## src/rtl/seg7_reader.sv

```systemverilog
// 7-segment bus reader: synchronise, debounce, decode glyphs and track the "UABC-ELECTRONICA" banner.
// Define SEG7_ACTIVE_LOW_EN for a common-anode (0 = lit) segment bus.
module seg7_reader #(
   parameter int STABLE_CYCLES = 4,
   parameter int SYNC_STAGES   = 2,
   parameter int COUNT_W       = 8
) (
   input  logic               clk,
   input  logic               rst,
   input  logic [6:0]         segments,
   output logic [3:0]         char_code,
   output logic               char_valid,
   output logic               char_unknown,
   output logic [4:0]         msg_pos,
   output logic               msg_done,
   output logic [COUNT_W-1:0] msg_count
);

`ifdef SEG7_ACTIVE_LOW_EN
   localparam logic [6:0] SYNC_RST = 7'h7F;
`else
   localparam logic [6:0] SYNC_RST = 7'h00;
`endif

   localparam logic [7:0] STABLE_N = 8'(STABLE_CYCLES);

   logic [SYNC_STAGES-1:0][6:0] sync_q, sync_d;
   logic [6:0]                  sample;
   logic [6:0]                  prev_q, prev_d;
   logic [6:0]                  last_q, last_d;
   logic [7:0]                  run_q, run_d;
   logic [3:0]                  char_code_q, char_code_d;
   logic                        char_valid_q, char_valid_d;
   logic                        char_unknown_q, char_unknown_d;
   logic [4:0]                  msg_pos_q, msg_pos_d;
   logic                        msg_done_q, msg_done_d;
   logic [COUNT_W-1:0]          msg_count_q, msg_count_d;
   logic                        accept;

   function automatic logic [3:0] decode(input logic [6:0] pat);
      case (pat)
         7'h00:   decode = 4'd0;
         7'h3E:   decode = 4'd1;
         7'h77:   decode = 4'd2;
         7'h7C:   decode = 4'd3;
         7'h39:   decode = 4'd4;
         7'h40:   decode = 4'd5;
         7'h79:   decode = 4'd6;
         7'h38:   decode = 4'd7;
         7'h31:   decode = 4'd8;
         7'h50:   decode = 4'd9;
         7'h3F:   decode = 4'd10;
         7'h54:   decode = 4'd11;
         7'h30:   decode = 4'd12;
         default: decode = 4'd15;
      endcase
   endfunction

   // Expected code at each banner position: U A B C - E L E C T R O N I C A
   function automatic logic [3:0] expected(input logic [3:0] pos);
      case (pos)
         4'd0:    expected = 4'd1;
         4'd1:    expected = 4'd2;
         4'd2:    expected = 4'd3;
         4'd3:    expected = 4'd4;
         4'd4:    expected = 4'd5;
         4'd5:    expected = 4'd6;
         4'd6:    expected = 4'd7;
         4'd7:    expected = 4'd6;
         4'd8:    expected = 4'd4;
         4'd9:    expected = 4'd8;
         4'd10:   expected = 4'd9;
         4'd11:   expected = 4'd10;
         4'd12:   expected = 4'd11;
         4'd13:   expected = 4'd12;
         4'd14:   expected = 4'd4;
         default: expected = 4'd2;
      endcase
   endfunction

`ifdef SEG7_ACTIVE_LOW_EN
   assign sample = ~sync_q[SYNC_STAGES-1];
`else
   assign sample = sync_q[SYNC_STAGES-1];
`endif

   always_comb begin
      sync_d = {sync_q[SYNC_STAGES-2:0], segments};
      prev_d = sample;
      if (sample == prev_q) begin
         run_d = (run_q == 8'hFF) ? run_q : run_q + 8'd1;
      end else begin
         run_d = 8'd1;
      end
      // Acceptance is decided on the next run value so char_valid lands right after the qualifying edge
      accept         = (run_d == STABLE_N) && (sample != last_q);
      last_d         = accept ? sample : last_q;
      char_code_d    = accept ? decode(sample) : char_code_q;
      char_valid_d   = accept;
      char_unknown_d = accept && (decode(sample) == 4'd15);
   end

   always_comb begin
      msg_pos_d   = msg_pos_q;
      msg_done_d  = 1'b0;
      msg_count_d = msg_count_q;
      if (char_valid_q && (char_code_q != 4'd0)) begin
         if (char_code_q == expected(msg_pos_q[3:0])) begin
            if (msg_pos_q == 5'd15) begin
               msg_pos_d  = 5'd0;
               msg_done_d = 1'b1;
               if (msg_count_q != {COUNT_W{1'b1}}) begin
                  msg_count_d = msg_count_q + 1'b1;
               end
            end else begin
               msg_pos_d = msg_pos_q + 5'd1;
            end
         end else if (char_code_q == 4'd1) begin
            // A stray U is itself the start of a fresh banner
            msg_pos_d = 5'd1;
         end else begin
            msg_pos_d = 5'd0;
         end
      end
   end

   always_ff @(posedge clk or posedge rst) begin
      if (rst) begin
         sync_q         <= {SYNC_STAGES{SYNC_RST}};
         prev_q         <= 7'h00;
         last_q         <= 7'h00;
         run_q          <= 8'd0;
         char_code_q    <= 4'd0;
         char_valid_q   <= 1'b0;
         char_unknown_q <= 1'b0;
         msg_pos_q      <= 5'd0;
         msg_done_q     <= 1'b0;
         msg_count_q    <= '0;
      end else begin
         sync_q         <= sync_d;
         prev_q         <= prev_d;
         last_q         <= last_d;
         run_q          <= run_d;
         char_code_q    <= char_code_d;
         char_valid_q   <= char_valid_d;
         char_unknown_q <= char_unknown_d;
         msg_pos_q      <= msg_pos_d;
         msg_done_q     <= msg_done_d;
         msg_count_q    <= msg_count_d;
      end
   end

   assign char_code    = char_code_q;
   assign char_valid   = char_valid_q;
   assign char_unknown = char_unknown_q;
   assign msg_pos      = msg_pos_q;
   assign msg_done     = msg_done_q;
   assign msg_count    = msg_count_q;

endmodule

```

## config.mk

```make
export PLATFORM = asap7
export DESIGN_NAME = seg7_reader
export DESIGN_NICKNAME = d
export VERILOG_FILES = /design/src/rtl/seg7_reader.sv
export SDC_FILE = /design/constraint.sdc
export NUM_CORES = 1
export LEC_CHECK = 0
export ABC_CLOCK_PERIOD_IN_PS = 1010
export BUFFER_PORTS_ARGS = -buffer_cell BUFx3_ASAP7_75t_R
export CAP_MARGIN = 20
export CORE_ASPECT_RATIO = 1.4
export CORE_MARGIN = 1
export CORE_UTILIZATION = 60
export CORNER = TC
export CTS_BUF_LIST = BUFx8_ASAP7_75t_R BUFx16f_ASAP7_75t_R
export DETAILED_ROUTE_END_ITERATION = 6
export PLACE_DENSITY_LB_ADDON = 0.12
export SYNTH_ARGS = -nofsm -noshare
export SYNTH_HDL_FRONTEND = slang
export SYNTH_SLANG_ARGS = --single-unit
```

## constraint.sdc

```tcl
# times in ps, capacitances in fF
create_clock -name clk -period 1010 [get_ports clk]
set_input_delay 303 -clock clk [delete_from_list [all_inputs] [get_ports clk]]
set_output_delay 303 -clock clk [all_outputs]
set_load 10 [all_outputs]
```

==> results of run 1 <==
area by class of cell:
class	count	area, µm²
Sequential cell	56	21.2
Fill cell	401	20.7
Multi-Input combinational cell	183	19.9
Timing Repair Buffer	28	2.45
Tie cell	56	2.45
Tap cell	74	2.16
Inverter	39	1.74
Clock buffer	5	0.875
Clock inverter	3	0.277
worst max path at each step:
stage	start	endpoint	cells past startpoint
after floorplan	rst	char_code[0]$_DFFE_PP0P_	1
after global placement	msg_pos[0]$_DFFE_PP0P_	msg_pos[0]	2
after detailed placement	msg_pos[0]$_DFFE_PP0P_	msg_pos[0]	2
after CTS	msg_pos[0]$_DFFE_PP0P_	msg_pos[0]	2
after global routing	msg_pos[0]$_DFFE_PP0P_	msg_pos[0]	2
final	msg_pos[0]$_DFFE_PP0P_	msg_pos[0]	2
layer usage:
metal / wire (µm) / global-route usage [%] / vias to the layer above
M6: 0 / 0 / 0
M7: 0 / 0 / -
M1: - / - / 1073
M4: 38 / 1.98 / 19
M2: 226 / 14.3 / 1527
M5: 21 / 2.93 / 0
M3: 388 / 18.8 / 127
power by group:
group | total [mW] | switching (mW) | internal [mW]
combinational | 0.00798 | 0.00464 | 0.00331
sequential | 0.0445 | 0.00165 | 0.0428
clock | 0.0408 | 0.0222 | 0.0186
total | 0.0932 | 0.0285 | 0.0647
placed cells by master, fill, tap and decap left out, types with 6 or more instances in the layout:
cell,instances
OR3x1,14
NOR2x1,17
DFFASRHQNx1,56
XOR2x2,12
AND4x1,14
AO21x1,11
BUFx3,28
XNOR2x2,15
AND3x1,19
NAND2x1,11
OA21x2,9
INVx1,37
OR4x1,6
TIEHIx1,56
AOI21x1,10
AND2x2,15
state kept, by name, summed over array words and instances (netlist names), 4 cells and up:
signal     count
msg_count      8
run_q          8
last_q         7
prev_d         7
prev_q         7
sync_d         7
msg_pos        5
char_code      4
logic make-up (layout without fill, tap and decap cells):
family | after synthesis | after routing | share of synthesized area, %
xor gates and xnor gates | 27 | 27 | 9.80
buffers and inverters | 54 | 75 | 6.83
DFF | 56 | 56 | 48.0
other | 1 | 56 | 0.0990
and+or+nand+nor | 112 | 112 | 24.2
AOI/OAI and AO/OA | 44 | 44 | 11.1
==> key figures, run 1 <==
Layout
  • Share of cells above drive strength 1: 28.4%
  • Final design utilization: 71.2%
  • Final instance area: 51.1 µm²
  • Ant diodes: 0
  • Nets@finish: 378
  • Final std cells w/o fill: 444
  • Area delta synth->final: 15.6%

Global routing
  • Vias in the first global route: 2696
  • GR Util All Layers: 7.88%
  • Largest net degree at the start of global routing: 57
  • GR Overflow Total: 0
  • First-pass GRT wire length: 1160 µm

Yosys
  • Top-count cell post-synth: DFFASRHQNx1
  • Biggest area consumer among synthesized cells: DFFASRHQNx1
  • Async SR Flop Fraction: 100%
  • Synthesized area: 44.2 µm²
  • Synth Instances: 294
  • Syn. warnings: 1
  • Mean Syn Cell Area: 0.150 µm²
  • Synth top area cells: DFFASRHQNx1 (48%), XNOR2x2 (5.4%), XOR2x2 (4.4%)
  • Register area share after synthesis: 48.0%
  • Commonest cells post-synth: DFFASRHQNx1 (56), INVx1 (38), AND3x1 (19)
  • #FFs+latches synth: 56
  • Share of the synthesized area in the top cell type: 48.0%
  • Primary FF master, synth: DFFASRHQNx1
  • Netlist cell types: 34

Timing
  • Hold WS: 46.3 ps
  • Post-layout min period: 540 ps
  • Layout Skew: 3.53 ps
  • # setup viols final: 0
  • Least-Margin Pin Slew: 246 ps
  • RSZ-0062 raised after global routing: no
  • Max Clk Rate: 1850 MHz
  • Final Max Slew Viols: 0
  • PnR worst setup slack: 470 ps
  • Relative slew slack: 23.0%
  • Tcrit/Tclk final: 53.4%
  • Setup TNS: 0 ps
  • Final hold vios: 0

Worst setup path
  • FF-to-FF path depth: 7
  • Worst path slowest cell: DFFASRHQNx1
  • Reg-to-Reg End: msg_count[1]$_DFFE_PP0P_
  • Critical path launch point type: register
  • CP cell instances: INVx1, BUFx3
  • Data required, critical path: 707 ps
  • Delay-heaviest family, CP: flip-flops
  • Worst path max stage delay: 102 ps
  • Crit path kind: register to output pin
  • Internal reg-to-reg setup slack: 582 ps
  • Sum of buffers and inverters on the critical path: 2
  • CP arrival: 237 ps
  • CP Max Fanout: 12
  • Critical Path End Type: output pin
  • Worst reg2reg path startpoint: msg_pos[0]$_DFFE_PP0P_

Placement
  • Placer congestion estimate: 0.567
  • Area after DPL: 49.9 µm²
  • DP Worst Slack: 529 ps
  • I/O Buffers: 28
  • Number of cells after detailed placement: 436
  • HPWL after DPL: 508 µm

Floorplanning
  • Full die area: 112 µm²
  • Area of the core: 71.7 µm²
  • Num rows: 37
  • Die width: 9.25 µm
  • Die Ht: 12.2 µm
  • Starting Density: 61.6%
  • IO Pins: 29

Outcome
  • Outcome: finished clean

Clocking
  • Worst skew pair latency: 51 ps
  • Post-CTS setup buffer count: 0
  • Num CTS Buffers: 5
  • Root Driver: BUFx8
  • Hold buffer count at cts: 0
  • Clock sinks: 56
  • # H-tree levels: 2
  • Clk pin slew, worst setup/hold paths: 20 ps
  • Clk buf depth: 2
  • Post-cts resize count: 0
  • CTS tree: built

Drt
  • DRT Pass-1 Iters: 4
  • Vias: 2746
  • Drc violations: 0
  • Post-route ant nets: 0
  • First-iteration detailed-routing DRC count: 84
  • Wire per inst: 1.52 µm
  • Total Wirelength: 674 µm
  • Vias per cell: 6.18

Min path
  • Worst hold path class: register to register
  • Hold endpoint: prev_d[4]$_DFF_PP0_
  • Worst Hold Launch: sync_d[11]$_DFF_PP0_
  • Worst hold stages: 1

Power and ir drop
  • Leakage power: 39.0 nW
  • Pwr Total: 93.2 µW
  • Worst VDD drop: 0.835 mV
  • Cell area power density: 1820 mW/mm²

Flow run
  • MaxCap Viol Count: 0
Note: power is estimated with default switching activity, not from simulation.
==> run 2: changes to the inputs <==
- ABC_CLOCK_PERIOD_IN_PS: 1010 -> 450
- CORE_UTILIZATION: 60 -> 54
- clock period: 1010 -> 450 ps (I/O delays scaled with it)
==> key figures, run 2 (synthesis results as in run 1) <==
Global routing
  • First-pass GRT wire length: 1190 µm (+2.5%)
  • Largest net degree at the start of global routing: 57 (unchanged)
  • Vias in the first global route: 2740 (+1.6%)
  • GR Util All Layers: 7.55% (-0.33 points)
  • GR Overflow Total: 0 (unchanged)

Drt
  • Vias: 2764 (+0.66%)
  • Vias per cell: 6.09 (-1.6%)
  • First-iteration detailed-routing DRC count: 57 (-32%)
  • Wire per inst: 1.55 µm (+2.3%)
  • Drc violations: 0 (unchanged)
  • DRT Pass-1 Iters: 4 (unchanged)
  • Post-route ant nets: 0 (unchanged)
  • Total Wirelength: 705 µm (+4.6%)

Power and ir drop
  • Leakage power: 40.1 nW (+2.8%)
  • Clock power frac: 45.4% (+1.7 points)
  • Cell area power density: 4140 mW/mm² (+130%)
  • Sequential share of power: 45.6% (-2.1 points)
  • Internal power: 147 µW (+130%)
  • Comb pwr share: 9.1% (+0.5 points)
  • Switching power total: 68.7 µW (+140%)
  • Sw frac: 31.8% (+1.2 points)
  • Worst VDD drop: 1.88 mV (+130%)

Floorplanning
  • Die width: 9.65 µm (+4.2%)
  • Num rows: 39 (+5.4%)
  • Die Ht: 12.7 µm (+4.5%)
  • Area of the core: 80.2 µm² (+12%)
  • IO Pins: 29 (unchanged)
  • Starting Density: 55.1% (-6.5 points)
  • Full die area: 123 µm² (+8.9%)

Timing
  • Tcrit/Tclk final: 86.4%
  • Max Clk Rate: 2570 MHz
  • Final hold vios: 0 (unchanged)
  • Relative slew slack: 24.1% (+1.1 points)
  • Least-Margin Pin Slew: 243 ps (-3.52 ps)
  • Post-layout min period: 389 ps
  • Setup TNS: 0 ps (unchanged)
  • # setup viols final: 0 (unchanged)
  • RSZ-0062 raised after global routing: no
  • PnR worst setup slack: 61.4 ps (-409 ps)
  • Final Max Slew Viols: 0 (unchanged)
  • Layout Skew: 4.79 ps (+1.26 ps)

Worst setup path
  • Sum of buffers and inverters on the critical path: 1 (-1)
  • CP Max Fanout: 18 (+6)
  • CP arrival: 423 ps (+186 ps)
  • Data required, critical path: 484 ps (-223 ps)
  • Worst path max stage delay: 85 ps (-16 ps)
  • Most frequent cell on the critical path: XNOR2x2
  • Critical path launch point type: register
  • CP cell instances: INVx2, OR3x1, OA211x2, XNOR2x2, AND4x1, AND3x1, XNOR2x2
  • Worst reg2reg path startpoint: msg_pos[3]$_DFFE_PP0P_
  • Internal reg-to-reg setup slack: 61 ps (-520 ps)
  • Reg-to-Reg End: msg_count[1]$_DFFE_PP0P_
  • Critical Path End Type: register
  • FF-to-FF path depth: 7 (unchanged)
  • Worst path slowest cell: DFFASRHQNx1
  • Delay-heaviest family, CP: simple AND/OR/NAND/NOR gates
  • Crit path kind: register to register

Clocking
  • Num CTS Buffers: 5 (unchanged)
  • Post-CTS setup buffer count: 0 (unchanged)
  • # H-tree levels: 2 (unchanged)
  • Clk buf depth: 2 (unchanged)
  • Clk pin slew, worst setup/hold paths: 23 ps (+3 ps)
  • Hold buffer count at cts: 0 (unchanged)
  • Worst skew pair latency: 52 ps (+2 ps)
  • CTS tree: built
  • Root Driver: BUFx8
  • Post-cts resize count: 0 (unchanged)
  • Clock sinks: 56 (unchanged)

Placement
  • Placer congestion estimate: 0.571 (+0.58%)
  • DP Worst Slack: 69.8 ps (-459 ps)
  • HPWL after DPL: 536 µm (+5.5%)
  • I/O Buffers: 28 (unchanged)

Outcome
  • Outcome: finished clean

Layout
  • Nets@finish: 384 (+1.6%)
  • Share of cells above drive strength 1: 29.5% (+1.1 points)
  • Ant diodes: 0 (unchanged)
  • Area delta synth->final: 18.2%
  • Most frequent cells in the layout: DFFASRHQNx1 (56), TIEHIx1 (56), INVx1 (37), BUFx3 (34), AND3x1 (19)

Min path
  • Worst Hold Launch: sync_d[10]$_DFF_PP0_
  • Worst hold stages: 1 (unchanged)
  • Worst hold path class: register to register
  • Hold endpoint: prev_d[3]$_DFF_PP0_

Flow run
  • MaxCap Viol Count: 0 (unchanged)
-- run 2: cell type report --
cell class | count | area, µm²
fillers | 448 | 27.9
flip-flops and latches | 56 | 21.2
multi-input cells | 183 | 19.9
repair buffers | 34 | 2.97
tie cells | 56 | 2.45
well taps | 78 | 2.27
inverters | 39 | 1.74
clock buffers | 5 | 0.875
clock inverters | 3 | 0.787
-- run 2: per-layer routing --
metal	vias up	global-route usage [%]	routed length, µm
M3	104	17.7	404
M7	-	0	0
M1	1085	-	-
M5	0	2.30	19
M4	21	2.17	47
M2	1554	14.2	234
M6	0	0	0
-- run 2: metrics by stage --
step                hold slack [ps]  power, mW  instances  util (%)  instance area [µm²]
floorplan                      46.6      0.118        349         -                 46.6
detailed placement             47.5      0.121        446      63.1                 50.6
CTS                            46.9      0.218        454      65.1                 52.2
finish                         44.9      0.216        454      65.1                 52.2
global placement               46.8      0.121        446      63.1                 50.6
global route                   47.5      0.224        454      65.1                 52.2
-- run 2: power by group through the flow --
stage               Clock [mW]  Combinational (mW)  Sequential, mW
finish                  0.0981              0.0196          0.0985
global route             0.104              0.0208          0.0986
CTS                     0.0999              0.0195          0.0986
detailed placement           0              0.0195           0.101
global placement             0              0.0193           0.101
floorplan                    0              0.0179           0.100
-- run 2: worst max path at each step --
stage                     cells past startpoint              startpoint                        to  slack [ps]
after floorplan                               9  msg_pos[0]$_DFFE_PP0P_  msg_count[7]$_DFFE_PP0P_          78
after global placement                        7  msg_pos[3]$_DFFE_PP0P_  msg_count[1]$_DFFE_PP0P_          77
after detailed placement                      7  msg_pos[3]$_DFFE_PP0P_  msg_count[1]$_DFFE_PP0P_          70
after CTS                                     7  msg_pos[3]$_DFFE_PP0P_  msg_count[1]$_DFFE_PP0P_          66
after global routing                          7  msg_pos[3]$_DFFE_PP0P_  msg_count[1]$_DFFE_PP0P_          54
final                                         7  msg_pos[3]$_DFFE_PP0P_  msg_count[1]$_DFFE_PP0P_          61
